--- config.mk ---
export PLATFORM = ihp-sg13g2
export DESIGN_NAME = addsub_share_arbiter
export DESIGN_NICKNAME = d
export VERILOG_FILES = /design/src/rtl/addsub_share_arbiter.sv
export SDC_FILE = /design/constraint.sdc
export NUM_CORES = 1
export LEC_CHECK = 0
export ABC_AREA = 1
export ABC_CLOCK_PERIOD_IN_PS = 900
export BUFFER_PORTS_ARGS = -buffer_cell sg13g2_buf_2
export CELL_PAD_IN_SITES_DETAIL_PLACEMENT = 1
export CELL_PAD_IN_SITES_GLOBAL_PLACEMENT = 2
export CORE_MARGIN = 18
export CORE_UTILIZATION = 27
export DETAILED_ROUTE_END_ITERATION = 8
export HOLD_SLACK_MARGIN = 0.03
export PLACE_DENSITY = 0.87
export RECOVER_POWER = 25
export SETUP_SLACK_MARGIN = 0.3
export SLEW_MARGIN = 20
export SYNTH_ARGS = -nofsm -noshare
export SYNTH_HDL_FRONTEND = slang
export SYNTH_SLANG_ARGS = --single-unit
--- constraint.sdc ---
create_clock -name clk -period 0.9 [get_ports clk]
set_clock_uncertainty 0.1 [all_clocks]
set_input_delay 0.18 -clock clk [delete_from_list [all_inputs] [get_ports clk]]
set_output_delay 0.18 -clock clk [all_outputs]
set_load 0.05 [all_outputs]
--- src/rtl/addsub_share_arbiter.sv ---
// addsub_share_arbiter
//   Shares one external WIDTH-bit add/subtract unit between two requesters.
//   A round-robin grant picks one request in IDLE, its operands are
//   registered and drive the shared unit for one EXEC cycle, the unit's
//   sum/carry are captured, and the result is returned to the owner over a
//   valid/ready response channel (RESP). Only one operation is in flight.
//
// Ports
//   clk, rst                 clock (rising edge), async active-high reset
//   reqN_valid/ready         request handshake, N = 0,1
//   reqN_a, reqN_b, reqN_sub operands and op select (1 = A-B)
//   respN_valid/ready        response handshake
//   respN_s, respN_cout      result and carry (0 while respN_valid is low)
//   au_a, au_b, au_con       operands/control driven to the shared unit
//   au_s, au_cout            combinational result from the shared unit
//
// Optional build macro ADDSUB_SHARE_ARBITER_OVF_EN adds respN_ovf, the
// two's-complement signed overflow of the returned result.

module addsub_share_arbiter #(
  parameter int WIDTH = 3
) (
  input  logic             clk,
  input  logic             rst,
  input  logic             req0_valid,
  output logic             req0_ready,
  input  logic [WIDTH-1:0] req0_a,
  input  logic [WIDTH-1:0] req0_b,
  input  logic             req0_sub,
  input  logic             req1_valid,
  output logic             req1_ready,
  input  logic [WIDTH-1:0] req1_a,
  input  logic [WIDTH-1:0] req1_b,
  input  logic             req1_sub,
  output logic             resp0_valid,
  input  logic             resp0_ready,
  output logic [WIDTH-1:0] resp0_s,
  output logic             resp0_cout,
  output logic             resp1_valid,
  input  logic             resp1_ready,
  output logic [WIDTH-1:0] resp1_s,
  output logic             resp1_cout,
`ifdef ADDSUB_SHARE_ARBITER_OVF_EN
  output logic             resp0_ovf,
  output logic             resp1_ovf,
`endif
  output logic [WIDTH-1:0] au_a,
  output logic [WIDTH-1:0] au_b,
  output logic             au_con,
  input  logic [WIDTH-1:0] au_s,
  input  logic             au_cout
);

  localparam int MSB = WIDTH - 1;

  typedef enum logic [1:0] {IDLE, EXEC, RESP} state_t;

  state_t state, state_nxt;

  // Requester-indexed views of the two request/response channels.
  logic [1:0][WIDTH-1:0] req_a, req_b;
  logic [1:0]            req_sub, req_vld, resp_rdy, resp_vld;

  assign req_a    = {req1_a, req0_a};
  assign req_b    = {req1_b, req0_b};
  assign req_sub  = {req1_sub, req0_sub};
  assign req_vld  = {req1_valid, req0_valid};
  assign resp_rdy = {resp1_ready, resp0_ready};

  logic [WIDTH-1:0] op_a, op_b, res_s;
  logic             op_sub, res_cout, owner, ptr;
  logic             win, any_req, acc, fire;

  // Winner: the sole valid requester, or the pointer when both are valid.
  // With no request pending there is no winner and neither ready asserts.
  always_comb begin
    any_req = |req_vld;
    win     = (&req_vld) ? ptr : req_vld[1];
    acc     = (state == IDLE) && any_req;
    fire    = (state == RESP) && resp_rdy[owner];
  end

  assign req0_ready = acc && !win;
  assign req1_ready = acc &&  win;

  always_comb begin
    state_nxt = state;
    case (state)
      IDLE:    if (acc)  state_nxt = EXEC;
      EXEC:              state_nxt = RESP;
      RESP:    if (fire) state_nxt = IDLE;
      default:           state_nxt = IDLE;
    endcase
  end

`ifdef ADDSUB_SHARE_ARBITER_OVF_EN
  logic res_ovf, ovf_nxt;

  // Subtract overflows when the operand signs differ (B is effectively
  // negated); add when they match. Either way the result sign flips from A.
  always_comb begin
    ovf_nxt = (au_s[MSB] != op_a[MSB]) &&
              (op_sub ? (op_a[MSB] != op_b[MSB]) : (op_a[MSB] == op_b[MSB]));
  end
`endif

  always_ff @(posedge clk or posedge rst) begin
    if (rst) begin
      state    <= IDLE;
      op_a     <= '0;
      op_b     <= '0;
      op_sub   <= 1'b0;
      owner    <= 1'b0;
      ptr      <= 1'b0;
      res_s    <= '0;
      res_cout <= 1'b0;
`ifdef ADDSUB_SHARE_ARBITER_OVF_EN
      res_ovf  <= 1'b0;
`endif
    end else begin
      state <= state_nxt;
      if (acc) begin
        op_a   <= req_a[win];
        op_b   <= req_b[win];
        op_sub <= req_sub[win];
        owner  <= win;
        ptr    <= ~win;
      end
      if (state == EXEC) begin
        res_s    <= au_s;
        res_cout <= au_cout;
`ifdef ADDSUB_SHARE_ARBITER_OVF_EN
        res_ovf  <= ovf_nxt;
`endif
      end
    end
  end

  // Operand registers drive the shared unit continuously.
  assign au_a   = op_a;
  assign au_b   = op_b;
  assign au_con = op_sub;

  genvar n;
  generate
    for (n = 0; n < 2; n++) begin : g_resp
      assign resp_vld[n] = (state == RESP) && (owner == 1'(n));
    end
  endgenerate

  // Response data is gated so the non-owner channel reads 0.
  assign resp0_valid = resp_vld[0];
  assign resp1_valid = resp_vld[1];
  assign resp0_s     = resp_vld[0] ? res_s : '0;
  assign resp1_s     = resp_vld[1] ? res_s : '0;
  assign resp0_cout  = resp_vld[0] && res_cout;
  assign resp1_cout  = resp_vld[1] && res_cout;
`ifdef ADDSUB_SHARE_ARBITER_OVF_EN
  assign resp0_ovf   = resp_vld[0] && res_ovf;
  assign resp1_ovf   = resp_vld[1] && res_ovf;
`endif

endmodule

==> flow_summary.json, run 1 <==
{
  "status": "finished, violations left",
  "violations": "negative setup slack",
  "post-route-min-period_ns": 1.103,
  "start_util_pct": 28.22,
  "clock-sinks": 15,
  "post-route-worst-setup-slack_ns": -0.2026,
  "ant_nets": 0,
  "hold_slack_ns": 0.07728,
  "rows": 19,
  "seq_area_frac_synth_pct": 48.74,
  "wirelength_mm": 4.133,
  "grt_pass1_wl_mm": 6.616,
  "r2r_end": "state[1]",
  "coreArea_mm2": 0.005343,
  "antenna_found_initial": 0,
  "endpoint_kind": "primary output",
  "fp.dieArea_mm2": 0.01226,
  "root_buffer": "buf_4",
  "place.gp.congestion": 0.5203,
  "htreeDepth": 2,
  "syn_to_final_growth_pct": 76.17,
  "start_kind": "flop",
  "netlist-cell-type-count": 18,
  "nets": 212,
  "final_layout_size_suffix_gt1_share_pct": 56.91,
  "reg2reg_depth": 8,
  "max_cap_violations": 0,
  "fill_cells": 374,
  "cpLargestDelayFamily": "buffers and inverters",
  "synth_common_cells": "22 x inv_1, 22 x nand2_1, 15 x dfrbpq_1, 15 x nand3_1, 13 x nor2_1",
  "drv_slew": 0,
  "drtPass1Iterations": 4,
  "slew_headroom_pct": 90.34,
  "synth_area_leaders": "dfrbpq_1 49%, nand2_1 11%, nand3_1 9.0%",
  "arrival_ns": 0.82,
  "yosys_warnings": 1,
  "cts_buffer_depth": 2,
  "cp_slowest_stage_delay_ns": 0.19,
  "post-layout-total-power_uw": 4285,
  "die_h_um": 110.7,
  "syn-cell-area_mm2": 0.001508,
  "finalHoldViolations": 0,
  "io_buffers": 42,
  "drtIter0Drc": 28,
  "min_path_type": "input port to flop",
  "cts_tree": "done",
  "rsz0062_at_grt": "true",
  "antennaDiodeCount": 0,
  "syn_inst": 109,
  "leakagePower_uw": 0.1788,
  "min_from": "au_s[2]",
  "power.density_mw_per_mm2": 1613,
  "utilization_pct": 49.71,
  "vias_per_cell": 4.723,
  "crit_chain": "inv_4 > nor3_2 > inv_2 > nor2_2 > buf_8",
  "grt_util_all_layers_pct": 4.934,
  "min_path_cells": 3,
  "path_clk_slew_ns": 0.04,
  "numCtsBuffers": 5,
  "ios": 43,
  "finalCritPeriodShare_pct": 122.5,
  "worst_pin_slew_ns": 0.2423,
  "setup_viol_count_final": 20,
  "grt_overflow": 0,
  "synth_top_area_cell": "dfrbpq_1",
  "fmax_mhz": 907.0,
  "dp_hpwl_mm": 3.119,
  "final_cell_area_mm2": 0.002656,
  "min_to": "res_s[2]",
  "synth_fp_nets": 133,
  "syn-mean-instance-area_um2": 13.83,
  "die_w_um": 110.7,
  "drc": 0,
  "synth_ff_type": "dfrbpq_1",
  "drv_fanout": 0,
  "ctsHoldBuffers": 0,
  "wl_per_cell_um": 21.98,
  "crit_fanout": 4,
  "ys_ff_latch": 15,
  "path_buf_inv": 3,
  "r2r-start": "state[1]",
  "clock_latency_ns": 0.18,
  "via_count": 888,
  "grt_max_degree": 9,
  "grt_pass1_vias": 1015,
  "crit_type": "flop to primary output",
  "place_area_mm2": 0.002056,
  "nWellTaps": 0,
  "cp.required_ns": 0.62,
  "r2r_slack_ns": -0.11,
  "netlist.area_leader.share_pct": 48.74,
  "peakVddDrop_uv": 12480,
  "slowest_stage": "dfrbpq_2"
}
==> cell usage in the layout (no fill, tap or decap), drive strengths merged <==
| cell | count |
|---|---|
| buf | 80 |
| inv | 27 |
| nand2 | 25 |
| nor2 | 15 |
| nand3 | 15 |
| dfrbpq | 15 |
| a21oi | 5 |
| nand2b | 3 |
| nor3 | 2 |
| o21ai | 1 |
==> timing repair <==
action                                 CTS  global route
setup endpoints to repair               34            34
setup buffers                           13             6
endpoints found under the hold margin    0             0
resized for setup                       55             6
pin swaps                               13            10
==> logic make-up (layout without fill, tap and decap cells) <==
| group | Yosys count | after routing | synth area share (%) |
|---|---|---|---|
| simple gates | 60 | 60 | 33.33 |
| buf+inv | 28 | 107 | 13.96 |
| flops | 15 | 15 | 48.74 |
| compound gates | 6 | 6 | 3.971 |
==> worst max-delay path by stage <==
stage | slack (ns) | end | cells past startpoint | start
floorplan | -0.27 | resp0_cout | 4 | state[1]
global placement | -0.003 | req0_ready | 5 | state[0]
detailed placement | -0.04 | resp0_s[1] | 5 | state[1]
CTS | -0.17 | resp0_s[1] | 5 | state[1]
global route | -0.26 | resp1_s[0] | 5 | state[1]
finish | -0.20 | resp1_s[0] | 5 | state[1]
==> worst register-to-register path: cells and delay by family, from the launching register on <==
| kind | cells | stage delay, ns |
|---|---|---|
| buffers and inverters | 5 | 0.36 |
| AND/OR/NAND/NOR | 3 | 0.25 |
| flip-flops | 1 | 0.19 |
==> cell type report <==
class	count	area (um^2)	area share, %
clock inverter	1	5.443	0.2049
sequential	15	753.0	28.35
clock buffer	6	79.83	3.005
inverter	26	172.4	6.489
timing repair buffer	74	978.0	36.82
multi-input combinational	66	667.7	25.14
==> power breakdown <==
part	switching, uW	internal [uW]	total [uW]
clock network	166	219	386
logic	1230	1140	2370
registers	133	1400	1530
==> flip-flops by register name (all words and copies together) (netlist names) <==
name      cells
au_a          3
au_b          3
au_con        1
owner         1
ptr           1
res_cout      1
res_s         3
state         2
==> metal layers <==
metal | routed length (um) | global-route usage [%] | vias to the layer above
Metal5 | 0 | 0 | -
Metal4 | 10 | 0 | 0
Metal3 | 1835 | 7.629 | 6
Metal2 | 2286 | 12.77 | 382
Metal1 | - | - | 500
==> stage by stage <==
step,setup TNS [ns],setup WS (ns),std cells
2_1_floorplan,-2.173,-0.2686,109
3_3_place_gp,-0.003240,-0.003240,162
3_5_place_dp,-0.1567,-0.03556,162
4_1_cts,-1.937,-0.1739,182
5_1_grt,-3.564,-0.2627,188
6_report,-2.231,-0.2026,188
No activity file was read; power rests on OpenSTA's default activity.
==> inputs of run 2 (changes only) <==
- SKIP_LAST_GASP: not set -> 1
==> run 2 against run 1 <==
  * The run still ends with negative setup slack unresolved
  * Sequential share of layout area grew 0.12 points
  * First-iteration DRC count is 3.6% lower
  * Fmax down 0.31%
  * Register-to-register slack barely moved
  * Via count did not move
  * Total power down 0.39%
  * Sequential power hardly changed
  * Sequential cell count stayed put
==> flow_summary.json, run 2 (synthesis gave the netlist of run 1 again) <==
{
  "status": "finished, violations left",
  "violations": "negative setup slack",
  "fill_cells": 374,
  "final_layout_size_suffix_gt1_share_pct": 55.85,
  "antennaDiodeCount": 0,
  "place.gp.congestion": 0.5203,
  "finalHoldViolations": 0,
  "mostFrequentLayoutCell": "buf_2",
  "root_buffer": "buf_4",
  "dp_hpwl_mm": 3.119,
  "pwr-share-clk_pct": 9.1,
  "crit_type": "flop to primary output",
  "grt_util_all_layers_pct": 4.934,
  "final_cell_mix": "27 x buf_2, 24 x buf_1, 24 x buf_8",
  "cts_buffer_depth": 2,
  "cp.required_ns": 0.62,
  "fmax_mhz": 904.2,
  "grt_pass1_wl_mm": 6.616,
  "cpLargestDelayFamily": "buffers and inverters",
  "via_count": 888,
  "io_buffers": 42,
  "drv_fanout": 0,
  "vias_per_cell": 4.723,
  "rows": 19,
  "antenna_found_initial": 0,
  "clock_latency_ns": 0.18,
  "cp_slowest_stage_delay_ns": 0.19,
  "setup_tns_ns": -2.291,
  "drtIter0Drc": 27,
  "wirelength_mm": 4.128,
  "numCtsBuffers": 5,
  "nWellTaps": 0,
  "p_comb_share_pct": 55.1,
  "final_cell_area_mm2": 0.002645,
  "leakagePower_uw": 0.1794,
  "post-route-min-period_ns": 1.106,
  "ant_nets": 0,
  "syn_to_final_growth_pct": 75.45,
  "coreArea_mm2": 0.005343,
  "arrival_ns": 0.83,
  "ctsHoldBuffers": 0,
  "worst_pin_slew_ns": 0.2423,
  "pre_cts_slack_ns": -0.03556,
  "die_w_um": 110.7,
  "post-route-worst-setup-slack_ns": -0.2060,
  "drtPass1Iterations": 5,
  "cts_tree": "done",
  "clock-sinks": 15,
  "multi_input_area_um2": 656.8,
  "nets": 212,
  "setup_viol_count_final": 22,
  "die_h_um": 110.7,
  "path_buf_inv": 3,
  "netSwitchingPower_uw": 1524,
  "grt_pass1_vias": 1015,
  "crit_fanout": 4,
  "start_kind": "flop",
  "switching_share_pct": 35.71,
  "finalCritPeriodShare_pct": 122.9,
  "pwr-share-seq_pct": 35.8,
  "slew_headroom_pct": 90.34,
  "endpoint_kind": "primary output",
  "ios": 43,
  "grt_overflow": 0,
  "peakVddDrop_uv": 12480,
  "wl_per_cell_um": 21.96,
  "start_util_pct": 28.22,
  "htreeDepth": 2,
  "min_path_type": "input port to flop",
  "power.density_mw_per_mm2": 1614,
  "drc": 0,
  "path_clk_slew_ns": 0.04,
  "intPower_uw": 2744,
  "slowest_stage": "dfrbpq_2",
  "grt_max_degree": 9,
  "fp.dieArea_mm2": 0.01226,
  "rsz0062_at_grt": "true",
  "max_cap_violations": 0,
  "drv_slew": 0,
  "place_area_mm2": 0.002056,
  "regArea_um2": 753.0,
  "crit_chain": "inv_4 > nor3_2 > inv_2 > nor2_2 > buf_8"
}
-- run 2: path summary, 6_finish.rpt --
| path | slack (ns) | endpoint | start | cells after the start |
|---|---|---|---|---|
| setup / recovery | -0.21 | resp1_s[0] | state[1] | 5 |
| hold / removal | 0.07 | res_s[2] | au_s[2] | 3 |
| setup reg to reg | -0.11 | state[1] | state[1] | 8 |
| hold reg to reg | 0.20 | ptr | ptr | 2 |
| max in group asynchronous | 0.27 | au_b[2] | rst | 3 |
| min in group asynchronous | 0.30 | state[1] | rst | 2 |
-- run 2: metrics by stage --
step / utilization (%) / power, uW / hold slack (ns) / cells
final: 49.51 / 4268 / 0.06866 / 188
after global routing: 49.51 / 4502 / 0.06807 / 188
after CTS: 48.22 / 4177 / 0.06783 / 182
after detailed placement: 38.47 / 3080 / 0.1803 / 162
after global placement: 38.47 / 3041 / 0.1770 / 162
after floorplan: - / 2616 / 0.1796 / 109
-- run 2: worst reg2reg max path, stage by stage, from the launching register on --
cell and delay (ns):
dfrbpq_2 0.19, inv_4 0.04, nor3_2 0.13, buf_1 0.10, buf_2 0.08, buf_1 0.07, buf_1 0.06, nand2b_1 0.07
nand3_1 0.05
-- run 2: routing by layer --
layer | global-route usage, % | wire length [um] | vias up
Metal1 | - | - | 500
Metal2 | 12.77 | 2285 | 382
Metal3 | 7.629 | 1831 | 6
Metal4 | 0 | 10 | 0
Metal5 | 0 | 0 | -
-- run 2: area by class of cell --
cell class / count / share of cell area [%]
repair buffers: 74 / 36.97
flip-flops and latches: 15 / 28.46
multi-input cells: 66 / 24.83
inverters: 26 / 6.516
clock buffers: 6 / 3.018
clock inverters: 1 / 0.2058
-- run 2: timing repair --
item | in CTS | in global routing
pin swaps | 13 | 10
setup buffers | 13 | 6
setup endpoints to repair | 34 | 34
resized for setup | 55 | 4
-- run 2: power groups by stage --
stage               logic (uW)  clock network, uW  registers, uW
finish                    2350                387           1530
CTS                       2250                395           1530
global route              2520                425           1560
floorplan                  895                  0           1720
detailed placement        1580                  0           1500
global placement          1560                  0           1490
==> inputs of run 3 (changes only) <==
- CELL_PAD_IN_SITES_GLOBAL_PLACEMENT: 2 -> 1
- CORE_UTILIZATION: 27 -> 34
==> run 3 against run 2 <==
  * The run still ends with negative setup slack unresolved
  * Design area is 2.9% lower
  * Sequential cell count stayed put
  * Final cell count is 0.53% higher
  * Via count is 1.7% higher
  * Critical endpoint is now resp0_s[1]
  * Largest power group unchanged
  * Highest routed layer unchanged
==> flow_summary.json, run 3 (synthesis gave the netlist of run 1 again) <==
{
  "finalNonFillerCells": 189,
  "mostFrequentLayoutCell": "buf_2",
  "reg2reg_depth": 8,
  "final_layout_size_suffix_gt1_share_pct": 52.91,
  "min_path_type": "input port to flop",
  "cpLargestDelayFamily": "buffers and inverters",
  "grt_pass1_wl_mm": 6.206,
  "drc": 0,
  "netSwitchingPower_uw": 1492,
  "pwr-share-clk_pct": 7.4,
  "cp_slowest_stage_delay_ns": 0.20,
  "drtIter0Drc": 26,
  "max_cap_violations": 0,
  "violations": "negative setup slack",
  "path_buf_inv": 3,
  "utilization_pct": 60.36,
  "arrival_ns": 0.83,
  "ant_nets": 0,
  "wl_per_cell_um": 21.20,
  "crit_fanout": 4,
  "clock_latency_ns": 0.19,
  "place.gp.congestion": 0.5443,
  "min_from": "au_s[1]",
  "root_buffer": "buf_2",
  "path_clk_slew_ns": 0.05,
  "post-route-worst-setup-slack_ns": -0.2061,
  "ios": 43,
  "syn_to_final_growth_pct": 70.40,
  "finalHoldViolations": 0,
  "vias_per_cell": 4.778,
  "htreeDepth": 2,
  "slew_headroom_pct": 92.95,
  "io_buffers": 42,
  "dp_hpwl_mm": 3.075,
  "antennaDiodeCount": 0,
  "crit_chain": "inv_4 > nor3_2 > inv_2 > nor2_2 > buf_8",
  "cts_buffer_depth": 2,
  "fmax_mhz": 904.0,
  "grt_util_all_layers_pct": 5.392,
  "multi_input_area_um2": 651.4,
  "fp.dieArea_mm2": 0.01052,
  "die_w_um": 102.6,
  "endpoint_kind": "primary output",
  "finalCritPeriodShare_pct": 122.9,
  "switching_share_pct": 36.67,
  "nWellTaps": 0,
  "cts_tree": "done",
  "grt_max_degree": 9,
  "die_h_um": 102.6,
  "clock-sinks": 15,
  "crit_type": "flop to primary output",
  "peakVddDrop_uv": 7980,
  "grt_pass1_vias": 983,
  "wirelength_mm": 4.006,
  "place_inst": 163,
  "final_cell_mix": "32 x buf_2, 28 x buf_1, 21 x buf_8",
  "post-route-min-period_ns": 1.106,
  "intPower_uw": 2577,
  "nets": 212,
  "cp.required_ns": 0.62,
  "ctsHoldBuffers": 0,
  "power.density_mw_per_mm2": 1584,
  "numCtsBuffers": 5,
  "start_kind": "flop",
  "r2r-start": "state[0]",
  "antenna_found_initial": 0,
  "regArea_um2": 751.2,
  "leakagePower_uw": 0.1095,
  "drv_fanout": 0,
  "pwr-share-seq_pct": 37.3,
  "coreArea_mm2": 0.004257,
  "rows": 17,
  "p_comb_share_pct": 55.3,
  "r2r_end": "ptr",
  "drv_slew": 0,
  "via_count": 903,
  "drtPass1Iterations": 4,
  "status": "finished, violations left",
  "slowest_stage": "dfrbpq_2",
  "setup_viol_count_final": 14,
  "fill_cells": 301,
  "start_util_pct": 35.42,
  "grt_overflow": 0,
  "r2r_slack_ns": -0.08,
  "min_to": "res_s[1]",
  "worst_pin_slew_ns": 0.1767,
  "min_path_cells": 3,
  "rsz0062_at_grt": "true"
}
[run 3: routing by layer]
layer	vias up	GRT usage, %	routed length, um
Metal5	-	0	0
Metal2	402	13.93	2141
Metal4	0	0	10
Metal1	499	-	-
Metal3	2	8.390	1855
[run 3: worst max-delay path by stage]
stage	startpoint	end	slack [ns]	cells past startpoint
after floorplan	state[1]	resp0_cout	-0.27	4
after global placement	state[0]	au_a[1]	-0.01	5
after detailed placement	state[0]	au_b[1]	-0.05	5
after CTS	owner	resp1_s[2]	-0.19	5
after global routing	owner	resp0_s[1]	-0.28	4
final	state[1]	resp0_s[1]	-0.21	5
[run 3: repair_timing]
item / CTS / global route
pin swaps: 13 / 6
endpoints found under the setup margin: 34 / 34
gates resized for setup: 49 / 4
setup buffers: 11 / 7
[run 3: power groups by stage]
stage / clock [uW] / combinational [uW] / sequential [uW]
6_report: 299 / 2250 / 1520
2_1_floorplan: 0 / 895 / 1720
3_3_place_gp: 0 / 1560 / 1490
5_1_grt: 337 / 2420 / 1540
3_5_place_dp: 0 / 1610 / 1490
4_1_cts: 309 / 2180 / 1520
[run 3: metrics by stage]
step / setup slack [ns] / cell area, um^2 / total power [uW] / hold slack, ns / TNS (ns)
after CTS: -0.1887 / 2522 / 4011 / 0.06209 / -2.078
final: -0.2061 / 2569 / 4070 / 0.07032 / -2.098
after detailed placement: -0.05111 / 2067 / 3095 / 0.1853 / -0.4554
after floorplan: -0.2686 / 1606 / 2616 / 0.1796 / -2.173
after global routing: -0.2847 / 2569 / 4296 / 0.06763 / -3.406
after global placement: -0.01448 / 2067 / 3042 / 0.1771 / -0.05788
[run 3: area by class of cell]
cell class,instances,share of cell area [%]
clock buffer,7,2.331
clock inverter,1,0.2119
inverter,26,6.709
multi-input combinational,66,25.35
sequential,15,29.24
timing repair buffer,74,36.16
[run 3: tightest hold or removal path: stages]
cell	delay [ns]
buf_2	0.06
nor2_2	0.05
a21oi_1	0.03
